===== src/rtl/comms_tx_engine.sv =====
// rtl/comms_tx_engine.sv - Frame buffer, request/grant handshake and packet transmitter
module comms_tx_engine #(
   parameter int ID_W      = 16,
   parameter int DATA_W    = 16,
   parameter int DEPTH     = 8,
   parameter int LIFO      = 1,
   parameter int TIMEOUT   = 8,
   parameter int MAX_RETRY = 2
) (
   input  logic                     clk,
   input  logic                     rst,
   input  logic [ID_W-1:0]          node_id,
   input  logic                     gpp_trf_dp,
   input  logic [DATA_W-1:0]        gpp_tx_data,
   input  logic [ID_W-1:0]          gpp_tx_dest,
   input  logic [ID_W+DATA_W-1:0]   control_rx_packet,
   output logic [ID_W+DATA_W-1:0]   control_tx_packet,
   output logic [ID_W+DATA_W-1:0]   data_tx_packet,
   output logic                     tx_busy,
   output logic                     tx_done,
   output logic                     tx_error,
   output logic                     overflow
);

   localparam int PTR_W = (DEPTH > 1) ? $clog2(DEPTH) : 1;
   localparam int CNT_W = $clog2(DEPTH) + 1;
   localparam int TMR_W = (TIMEOUT > 1) ? $clog2(TIMEOUT) : 1;
   localparam int RTY_W = (MAX_RETRY > 0) ? $clog2(MAX_RETRY + 1) : 1;

   typedef enum logic [2:0] {IDLE, LOAD, REQ, WAIT_GNT, SEND} state_t;

   state_t             state;
   logic [DATA_W-1:0]  mem [DEPTH];
   logic [CNT_W-1:0]   count;
   logic [CNT_W-1:0]   remaining;
   logic [PTR_W-1:0]   rd_ptr;
   logic [TMR_W-1:0]   timer;
   logic [RTY_W-1:0]   retries;
   logic [ID_W-1:0]    dest;
   logic               grant;
   logic               full;

   assign grant = (control_rx_packet == {dest, {DATA_W{1'b1}}});
   assign full  = (count == CNT_W'(DEPTH));

   // Word storage; the write address is simply the running word count.
   always_ff @(posedge clk) begin
      if (!rst && gpp_trf_dp) begin
         if (state == IDLE)
            mem[0] <= gpp_tx_data;
         else if (state == LOAD && !full)
            mem[count[PTR_W-1:0]] <= gpp_tx_data;
      end
   end

   always_ff @(posedge clk) begin
      if (rst) begin
         state             <= IDLE;
         count             <= '0;
         remaining         <= '0;
         rd_ptr            <= '0;
         timer             <= '0;
         retries           <= '0;
         dest              <= '0;
         control_tx_packet <= '0;
         data_tx_packet    <= '0;
         tx_busy           <= 1'b0;
         tx_done           <= 1'b0;
         tx_error          <= 1'b0;
         overflow          <= 1'b0;
      end else begin
         control_tx_packet <= '0;
         data_tx_packet    <= '0;
         tx_done           <= 1'b0;
         tx_error          <= 1'b0;
         case (state)
            IDLE: begin
               if (gpp_trf_dp) begin
                  dest     <= gpp_tx_dest;
                  count    <= CNT_W'(1);
                  overflow <= 1'b0;
                  retries  <= '0;
                  timer    <= '0;
                  state    <= LOAD;
               end
            end
            LOAD: begin
               if (gpp_trf_dp) begin
                  if (full)
                     overflow <= 1'b1;
                  else
                     count <= count + CNT_W'(1);
               end else begin
                  control_tx_packet <= {dest, DATA_W'(count)};
                  tx_busy           <= 1'b1;
                  state             <= REQ;
               end
            end
            REQ: begin
               timer <= '0;
               state <= WAIT_GNT;
            end
            WAIT_GNT: begin
               // A grant on the expiry cycle wins over the retry/abandon path.
               if (grant) begin
                  data_tx_packet <= {node_id, DATA_W'(count)};
                  rd_ptr         <= (LIFO != 0) ? PTR_W'(count - CNT_W'(1)) : '0;
                  remaining      <= count;
                  state          <= SEND;
               end else if (timer == TMR_W'(TIMEOUT - 1)) begin
                  timer <= '0;
                  if (retries == RTY_W'(MAX_RETRY)) begin
                     tx_error <= 1'b1;
                     tx_busy  <= 1'b0;
                     count    <= '0;
                     state    <= IDLE;
                  end else begin
                     retries           <= retries + RTY_W'(1);
                     control_tx_packet <= {dest, DATA_W'(count)};
                     state             <= REQ;
                  end
               end else begin
                  timer <= timer + TMR_W'(1);
               end
            end
            SEND: begin
               if (remaining != '0) begin
                  data_tx_packet <= {node_id, mem[rd_ptr]};
                  rd_ptr         <= (LIFO != 0) ? rd_ptr - PTR_W'(1) : rd_ptr + PTR_W'(1);
                  remaining      <= remaining - CNT_W'(1);
               end else begin
                  tx_done <= 1'b1;
                  tx_busy <= 1'b0;
                  count   <= '0;
                  state   <= IDLE;
               end
            end
            default: state <= IDLE;
         endcase
      end
   end

endmodule


===== config.mk =====
export PLATFORM = asap7
export DESIGN_NAME = comms_tx_engine
export DESIGN_NICKNAME = d
export VERILOG_FILES = /design/src/rtl/comms_tx_engine.sv
export SDC_FILE = /design/constraint.sdc
export NUM_CORES = 1
export LEC_CHECK = 0
export BUFFER_PORTS_ARGS = -buffer_cell BUFx2_ASAP7_75t_R
export CORE_MARGIN = 1
export CORE_UTILIZATION = 55
export CORNER = WC
export CTS_CLUSTER_DIAMETER = 25
export DETAILED_ROUTE_END_ITERATION = 7
export PLACE_DENSITY = 0.78
export SLEW_MARGIN = 25
export SYNTH_ARGS = -nofsm -noshare
export SYNTH_HDL_FRONTEND = slang
export SYNTH_SLANG_ARGS = --single-unit

===== constraint.sdc =====
# times in ps, capacitances in fF
create_clock -name clk -period 500 [get_ports clk]
set_input_delay 25 -clock clk [delete_from_list [all_inputs] [get_ports clk]]
set_output_delay 25 -clock clk [all_outputs]
set_load 2 [all_outputs]

==> qor.yml, run 1 <==
outcome: "complete, no violations"
reg2reg_from: "state[1]"
clockBufferDepth: 3
grt_max_degree: 71
synth_top_cell_area_share: 0.439
multi_input_area_um2: 66.8
hold_viol_final: 0
overflow: 0
hpwl_um: 1920
ys_types: 33
grt_pass1_vias: 10200
critPathLaunchType: "flop"
fmax_ghz: 2.07
insertion_delay_ps: 145
fin_crit_ps: 482
fin_tns_setup_ps: 0
num_rows: 60
cp-end-kind: "flop"
die_h_um: 18.4
vias_per_cell: 6.88
portBuffers: 138
irDropWorstVdd_uv: 3180
cp.arrival_ps: 617
crit_path_start: "state[1]"
m4_usage: 0.0232
layout_common_cells: "BUFx2 (338), DFFHQNx1 (220), INVx1 (156)"
numCtsBuffers: 27
final.period_utilization: 0.964
via_count: 10900
fillCellCount: 1351
drive_above_1_share: 0.419
htree_levels: 1
cts_tree: "built"
syn_area_um2: 147
clk_pin_slew_ps: 23
cts_setup_buffers: 0
syn_inst: 1174
r2r-end: "mem[3][8]"
num_antenna_cells: 0
grtUsagem2: 0.254
first_iter_violations: 224
slew_headroom: 0.360
min_path_type: "in2reg"
place_ws_ps: 43.4
top_usage_layer: "M2"
synth_seq_cells: 222
seqCellArea_um2: 64.8
drt-pass1-iter-count: 4
clkSinkCount: 222
seq_area_frac_synth: 0.439
ant_nets: 0
routed_wl_um: 3110
layout_setup_ws_ps: 18.0
yosysWarningCount: 1
ff2ff_setup_slack_ps: 18
path_class: "reg2reg"
grt_pass1_wl_um: 4930
required_ps: 635
max_slew.worst_pin.slew_ps: 205
crit_end: "mem[3][8]"
finalSetupViolations: 0
cts_root_buf: "BUFx4"
area_growth_pct: 18.7
ios: 151
synthTopCellsByArea: "DFFHQNx1 (44%), NAND2x1 (8.2%), OA211x2 (7.0%), OA21x2 (5.5%), BUFx2 (4.8%)"
synth_area_per_cell_um2: 0.126
leakage_nw: 2260
die_w_um: 18.4
gp_congestion: 0.572
dieArea_um2: 337
grt_usage: 0.108
hold_depth: 5
reg2regPathDepth: 8
final_common_cell: "BUFx2"
drv_slew: 0
fin_skew_ps: 13.5
drv_cap: 0
routedWlPerCell_um: 1.96
nNetsFinal: 1529
core_um2: 264
power_density_nw_per_um2: 6050
rsz0062_at_grt: "no"
grt_util_m3: 0.223
cp_max_fo: 14
yosysTopAreaCell: "DFFHQNx1"
start_util: 0.558
drc_errors: 0
## kinds of logic after synthesis
logic type,Yosys count,share of synthesized area
flip-flops,222,0.439
AND/OR/NAND/NOR,389,0.238
buffers and inverters,271,0.108
AO/OA/AOI/OAI,275,0.198
XOR/XNOR,16,0.0174
other,1,0.000297
## repair_timing
action,in CTS,in global routing
setup endpoints to repair,0,3
hold buffers,165,5
hold endpoints to repair,170,5
resized for setup,0,2
## cell usage after synthesis (all sizes together)
cell type  number
OA211          88
NOR2           72
BUF           114
OA21           79
AND2           13
NAND3           1
XOR2           16
INV           157
OAI21           4
TIELO           1
AOI22           1
AOI21          10
NAND2         138
AND4           35
AND3           50
AO32            3
AOI221          2
OR2            21
AOI211          5
OR4             4
OR3            45
AND5            6
OR5             3
DFFHQN        222
NOR3            1
AO21           81
AO221           2
## through the flow
step                std cells   util  hold slack [ps]  power [mW]  instance area [um^2]
global route             1584  0.662           0.0767        1.09                   175
CTS                      1579  0.661             1.62        1.06                   175
finish                   1584  0.662             7.02        1.06                   175
detailed placement       1367  0.590             54.7       0.718                   156
floorplan                1185      -             27.9       0.697                   148
global placement         1367  0.590             54.3       0.716                   156
## worst max-delay path: stages, from the launching register on
cell and delay, ps:
DFFHQNx1 82, BUFx2 55, AND5x1 88, AND2x2 48
AND3x1 46, BUFx3 57, NOR2x1 27, AO21x1 36
BUFx2 29
## metal layers
metal | share of wire | up-vias | wire (um)
M5 | 0.042 | 2 | 132
M3 | 0.48 | 643 | 1500
M7 | 0.0013 | - | 4
M1 | - | 4383 | -
M4 | 0.097 | 146 | 301
M2 | 0.38 | 5718 | 1170
M6 | 0 | 2 | 0
## power by group
group	switching (mW)	internal [mW]	total, mW
registers	0.0321	0.491	0.524
logic	0.0811	0.125	0.208
clock network	0.142	0.185	0.327
total	0.255	0.801	1.06
## final cells by class
| class | instances | share of cell area |
|---|---|---|
| clock buffers | 46 | 0.0372 |
| clock inverters | 1 | 0.000417 |
| inverters | 157 | 0.0394 |
| multi-input cells | 680 | 0.381 |
| flip-flops and latches | 222 | 0.370 |
| well taps | 120 | 0.0200 |
| tie cells | 12 | 0.00300 |
| repair buffers | 346 | 0.148 |
## worst min path at each step
stage | start | to
2_1_floorplan | node_id[8] | data_tx_packet[24]
3_3_place_gp | node_id[9] | data_tx_packet[25]
3_5_place_dp | node_id[9] | data_tx_packet[25]
4_1_cts | gpp_tx_dest[9] | dest[9]
5_1_grt | gpp_tx_dest[15] | dest[15]
6_report | gpp_tx_dest[8] | dest[8]
## registers in the layout, indices dropped and copies added, names as in the netlist, named ones only
name and count:
tx_busy 1, control_tx_packet 20, retries 2, tx_error 1, rd_ptr 3, mem 128, overflow 1, count 4
data_tx_packet 32, tx_done 1, remaining 4, timer 3, dest 16, state 3
Power figures use the tool's default switching activity.
==> run 2, diff against run 1 <==
Settings changed: ABC_AREA from default to 1, PLACE_DENSITY 0.78 to 0.77.
==> run 2 against run 1 <==
Effect of this change: cell area grew 12%; routed wire length rose by 14%; combinational power about the same; via count up 11%; sequential power decreased by 3%; clock skew shrank 1.8 ps; worst hold slack improved by 1.2 ps; flip-flop and latch count unchanged; die area up 13%; total power increased by 2.9%; final cell count rose by 10%; first-iteration DRC count grew 16%; critical path type unchanged; critical endpoint is now mem[4][9]; largest cell class unchanged.
==> qor.yml, run 2 <==
route.m4.wl_um: 327  # +8.6%
seq_area_frac_synth: 0.385  # -0.0545
ys_types: 32  # -3.0%
layout_common_cells: "BUFx2 (368), AO21x1 (230), DFFHQNx1 (221)"
fmax_ghz: 2.07  # -0.12%
die_w_um: 19.5  # +6.1%
outcome: "complete, no violations"
routedWlPerCell_um: 2.03  # +3.3%
dieArea_um2: 380  # +13%
area_growth_pct: 16.3
power_density_nw_per_um2: 5570  # -7.9%
cts_root_buf: "BUFx4"
final.period_utilization: 0.965  # +0.00117
critPathLaunchType: "flop"
clkSinkCount: 222  # unchanged
vias_per_cell: 6.92  # +0.67%
r2r-end: "mem[4][9]"
grt_max_degree: 65  # -8.5%
routed.top_layer: "M5"
cp-end-kind: "flop"
yosys.cell_count.top_type: "AO21x1"
min_from: "gpp_tx_dest[14]"
yosysTopAreaCell: "DFFHQNx1"
grt_pass1_vias: 11200  # +10%
largest_reg_flops: 128  # unchanged
reg_top3: "mem (128), data_tx_packet (32), control_tx_packet (20)"
drt-pass1-iter-count: 4  # unchanged
synthAdderAreaFrac: 0  # unchanged
leakage_nw: 2500  # +11%
via_count: 12100  # +11%
irDropWorstVdd_uv: 2150  # -33%
core_um2: 301  # +14%
synth_ff_type: "DFFHQNx1"
num_antenna_cells: 0  # unchanged
synth_top_cell_area_share: 0.385  # -0.0545
numCtsBuffers: 28  # +3.7%
gp_congestion: 0.546  # -4.5%
dr_wl_m3_um: 1750  # +16%
cts_tree: "built"
cp_max_fo: 64  # +50
drive_above_1_share: 0.377  # -0.0427
synth_comb_area_leader: "simple AND/OR/NAND/NOR gates"
whs_endpoint: "dest[14]"
synthTopCellsByCount: "AO21x1 (230), DFFHQNx1 (222), NAND2x1 (147)"
synthSimpleGateAreaFrac: 0.266  # +0.0277
fin_tns_setup_ps: 0  # unchanged
synth_xor_xnor_area_share: 0.0305  # +0.0131
hpwl_um: 2210  # +15%
reg2reg_from: "state[1]"
wl_m2_um: 1320  # +13%
syn_inst: 1322  # +13%
synth_area_per_cell_um2: 0.127  # +1.4%
first_iter_violations: 259  # +16%
nNetsFinal: 1678  # +9.7%
drv_slew: 0  # unchanged
ant_nets: 0  # unchanged
hold_depth: 5  # unchanged
path_class: "reg2reg"
ios: 151  # unchanged
routed_wl_um: 3530  # +14%
grt_usage: 0.110  # +0.00183
final_common_cell: "BUFx2"
synthArstFlopShare: 0  # unchanged
drc_errors: 0  # unchanged
cp.arrival_ps: 604  # -13 ps
hold_slack_ps: 8.23  # +1.21 ps
portBuffers: 138  # unchanged
grt_pass1_wl_um: 5550  # +13%
max_slew.worst_pin.slew_ps: 225  # +20.5 ps
synth_compound_area_frac: 0.217  # +0.0194
clockBufferDepth: 3  # unchanged
synth_seq_cells: 222  # unchanged
die_h_um: 19.5  # +6.1%
num_rows: 64  # +6.7%
fin_crit_ps: 483  # +0.584 ps
min_path_type: "in2reg"
synthTopCellsByArea: "DFFHQNx1 (38%), AO21x1 (12%), NAND2x1 (7.6%), NAND2x2 (5.8%), NOR2x1 (4.8%)"
syn_area_um2: 168  # +14%
slew_headroom: 0.296  # -0.0641
overflow: 0  # unchanged
required_ps: 621  # -14 ps
hold_viol_final: 0  # unchanged
drv_cap: 0  # unchanged
htree_levels: 1  # unchanged
start_util: 0.558  # about the same
cts_setup_buffers: 0  # unchanged
reg2regPathDepth: 8  # unchanged
fin_skew_ps: 11.6  # -1.85 ps
rsz0062_at_grt: "no"
ff2ff_setup_slack_ps: 17  # about the same
finalSetupViolations: 0  # unchanged
top_register: "mem"
yosysWarningCount: 1  # unchanged
insertion_delay_ps: 148  # +3 ps
clk_pin_slew_ps: 24  # about the same
## run 2: cell count changes in the layout (fill, tap and decap cells not counted), sizes merged, moves of 21 or more
| cell | delta |
|---|---|
| AOI21 | +49 |
| AO21 | +149 |
| BUF | +24 |
| NAND2 | +76 |
| OR2 | -21 |
| NOR2 | +21 |
| AND4 | -32 |
| INV | -46 |
| OA21 | -68 |
| OR3 | +32 |
| OAI21 | +28 |
| OA211 | -49 |
| AND3 | -23 |
## run 2: repair_timing
item                       4_1_cts  5_1_grt
hold buffers                   184        8
hold endpoints to repair       187        8
resized for setup                0        6
setup endpoints to repair        0       56
## run 2: how the worst max path moves through the flow
stage | start | endpoint | cells past startpoint
CTS | count[3] | mem[0][6] | 9
finish | state[1] | mem[4][9] | 8
global placement | count[3] | mem[0][6] | 9
floorplan | state[0] | mem[2][10] | 11
detailed placement | state[0] | data_tx_packet[17] | 8
global route | state[1] | mem[4][13] | 8
## run 2: routing by layer
| metal | GRT usage | up-vias |
|---|---|---|
| M5 | 0.0260 | 0 |
| M3 | 0.230 | 711 |
| M1 | - | 4805 |
| M2 | 0.257 | 6411 |
| M4 | 0.0214 | 134 |
| M7 | 0 | - |
| M6 | 0 | 0 |
## run 2: power by group
part	leakage, nW	total (mW)	switching (mW)	internal [mW]
clock network	144	0.375	0.150	0.224
logic	1690	0.207	0.0982	0.107
registers	664	0.508	0.0295	0.478
## run 2: cell type report
class	count	area, um^2
Clock buffer	44	7.33
Clock inverter	5	0.365
Fill cell	1462	106
Inverter	107	4.88
Multi-Input combinational cell	852	86.4
Sequential cell	222	64.8
Tap cell	128	3.73
Tie cell	12	0.525
Timing Repair Buffer	372	27.6
## run 2: logic make-up after synthesis
logic type / after synthesis
simple gates: 448
other cells: 1
compound gates: 372
buf+inv: 247
flops: 222
xor+xnor: 32
## run 2: critical path, stage by stage (launching register included)
cell,delay (ps)
DFFHQNx1,102
AND3x1,63
INVx4,19
NOR3x2,33
AND2x4,39
AOI21x1,30
BUFx10,64
AO21x1,60
NAND2x2,21
## run 2: through the flow
| step | instance area [um^2] | power (mW) | setup WS [ps] | std cells | utilization |
|---|---|---|---|---|---|
| after global routing | 196 | 1.12 | 1.18 | 1742 | 0.649 |
| after global placement | 174 | 0.702 | 24.6 | 1501 | 0.577 |
| final | 196 | 1.09 | 17.4 | 1742 | 0.649 |
| after CTS | 195 | 1.09 | 14.2 | 1734 | 0.647 |
| after floorplan | 169 | 0.689 | 26.2 | 1333 | - |
| after detailed placement | 174 | 0.705 | 17.9 | 1501 | 0.577 |
==> run 3, diff against run 2 <==
Settings changed: CORE_UTILIZATION 55 to 50, PLACE_DENSITY 0.77 to 0.72.
Clock period 500 ps to 546 ps, I/O delays scaled along.
==> run 3 against run 2 <==
Effect of this change: clock-buffer cell count grew 2; sequential share of layout area grew 0.42 points; critical endpoint is now mem[0][13]; cell area shrank 1.3%; worst hold slack gained 2.5 ps; fmax shrank 7.6%; sequential power shrank 8.5%; first-iteration DRC count shrank 28%; utilization shrank 6.6 points; global-route usage shrank 0.93 points; highest routed layer unchanged; final cell count shrank 0.80%; routed wire length shrank 0.31%; die area grew 9.0%.
==> qor.yml, run 3 (synthesized netlist as in run 2, its figures left out) <==
hold_depth: 4  # -1
cp_max_fo: 16  # -75%
critPathLaunchType: "flop"
ff2ff_setup_slack_ps: 24  # +6 ps
fmax_ghz: 1.91  # -7.6%
p_total_uw: 945  # -13%
insertion_delay_ps: 145  # -2 ps
fin_tns_setup_ps: 0  # unchanged
irDropWorstVdd_uv: 1810  # -16%
grt_pass1_vias: 11000  # -1.6%
first_iter_violations: 186  # -28%
cp.arrival_ps: 642  # +38 ps
utilization: 0.583  # -0.0658
routedWlPerCell_um: 2.04  # +0.50%
min_from: "gpp_trf_dp"
routed_wl_um: 3520  # -0.31%
gp_congestion: 0.564  # +3.4%
final_common_cell: "BUFx2"
layout_common_cells: "BUFx2 (352), AO21x1 (230), DFFHQNx1 (221)"
drc_errors: 0  # unchanged
max_slew.worst_pin.slew_ps: 221  # -4.73 ps
crit_buf_inv: 2  # unchanged
cts_root_buf: "BUFx4"
num_rows: 67  # +4.7%
path_class: "reg2reg"
ctsResizeCount: 0  # unchanged
whs_endpoint: "control_tx_packet[1]"
nNetsFinal: 1660  # -1.1%
drive_above_1_share: 0.368  # -0.00908
vias_per_cell: 6.87  # -0.79%
hold_viol_final: 0  # unchanged
largest_reg_flops: 128  # unchanged
crit_chain: "INVx2 -> AND4x2 -> NOR3x2 -> AND2x4 -> AOI21x1 -> AND2x4 -> NAND2x2 -> BUFx2 -> NAND2x2"
top_register: "mem"
die_w_um: 20.3  # +4.4%
overflow: 0  # unchanged
core_um2: 331  # +9.9%
htree_levels: 1  # unchanged
area_growth_pct: 14.8
via_count: 11900  # -1.6%
cpLargestDelayFamily: "simple AND/OR/NAND/NOR gates"
min_path_type: "in2reg"
numCtsBuffers: 28  # unchanged
cts_setup_buffers: 0  # unchanged
cp-end-kind: "flop"
clkSinkCount: 222  # unchanged
reg2reg_from: "count[3]"
die_h_um: 20.3  # +4.4%
critPathSlowestCell: "AND2x4"
ios: 151  # unchanged
reg2regPathDepth: 9  # +1
leakage_nw: 2470  # -1.3%
num_antenna_cells: 0  # unchanged
max_stage_delay_ps: 93  # -8 ps
hpwl_um: 2230  # +1.2%
start_util: 0.508  # -0.0502
cts_tree: "built"
grt_max_degree: 76  # +17%
r2r-end: "mem[0][13]"
drv_slew: 0  # unchanged
dieArea_um2: 414  # +9.0%
clockBufferDepth: 3  # unchanged
portBuffers: 138  # unchanged
fin_crit_ps: 522  # +39.7 ps
power_density_nw_per_um2: 4890  # -12%
outcome: "complete, no violations"
fin_skew_ps: 12.4  # +0.824 ps
clk_pin_slew_ps: 22  # -2 ps
required_ps: 665  # +44 ps
reg_top3: "mem (128), data_tx_packet (32), control_tx_packet (20)"
grt_pass1_wl_um: 5480  # -1.4%
drt-pass1-iter-count: 4  # unchanged
slew_headroom: 0.311  # +0.0148
rsz0062_at_grt: "no"
final.period_utilization: 0.957  # -0.00853
grt_usage: 0.101  # -0.00930
drv_cap: 0  # unchanged
finalSetupViolations: 0  # unchanged
ant_nets: 0  # unchanged
run 3: worst reg2reg max path, delay by kind of cell (launching register included):
kind | cells | stage delay [ps]
buffers and inverters | 2 | 70
and+or+nand+nor | 6 | 283
DFF | 1 | 87
AOI/OAI and AO/OA | 1 | 59
run 3: what timing repair did:
item	4_1_cts	5_1_grt
setup endpoints to repair	0	0
hold buffers	178	0
endpoints found under the hold margin	171	0
run 3: how the worst max path moves through the flow:
stage	cells past startpoint	from	to	slack (ps)
2_1_floorplan	11	state[0]	mem[2][10]	72
3_3_place_gp	8	count[3]	mem[0][6]	52
3_5_place_dp	8	count[3]	mem[0][6]	44
4_1_cts	10	dest[2]	data_tx_packet[26]	23
5_1_grt	10	dest[2]	data_tx_packet[17]	3
6_report	9	count[3]	mem[0][13]	24
run 3: area by class of cell:
| type | instances | area (um^2) |
|---|---|---|
| clock inverter | 1 | 0.102 |
| inverter | 107 | 4.87 |
| multi-input combinational | 852 | 86.4 |
| fill | 1667 | 138 |
| tie | 12 | 0.525 |
| sequential | 222 | 64.8 |
| clock buffer | 46 | 6.31 |
| tap | 134 | 3.91 |
| timing repair buffer | 354 | 26.4 |
run 3: metal layers:
| layer | track usage | vias to the layer above | wire length [um] |
|---|---|---|---|
| M7 | 0 | - | 0 |
| M6 | 0 | 0 | 0 |
| M2 | 0.240 | 6307 | 1370 |
| M4 | 0.0174 | 117 | 320 |
| M5 | 0.0210 | 0 | 119 |
| M1 | - | 4767 | - |
| M3 | 0.211 | 679 | 1710 |
run 3: power breakdown:
part	switching, mW	total (mW)	internal [mW]
combinational	0.0876	0.185	0.0958
sequential	0.0263	0.465	0.438
clock	0.131	0.295	0.164
run 3: through the flow:
stage | cells | cell area (um^2) | hold slack, ps | worst slack (ps)
floorplan | 1333 | 169 | 31.2 | 72.2
detailed placement | 1501 | 174 | 57.8 | 43.7
finish | 1728 | 193 | 10.8 | 23.7
global route | 1728 | 193 | 1.40 | 3.22
CTS | 1726 | 193 | 2.14 | 22.9
global placement | 1501 | 174 | 57.6 | 51.8
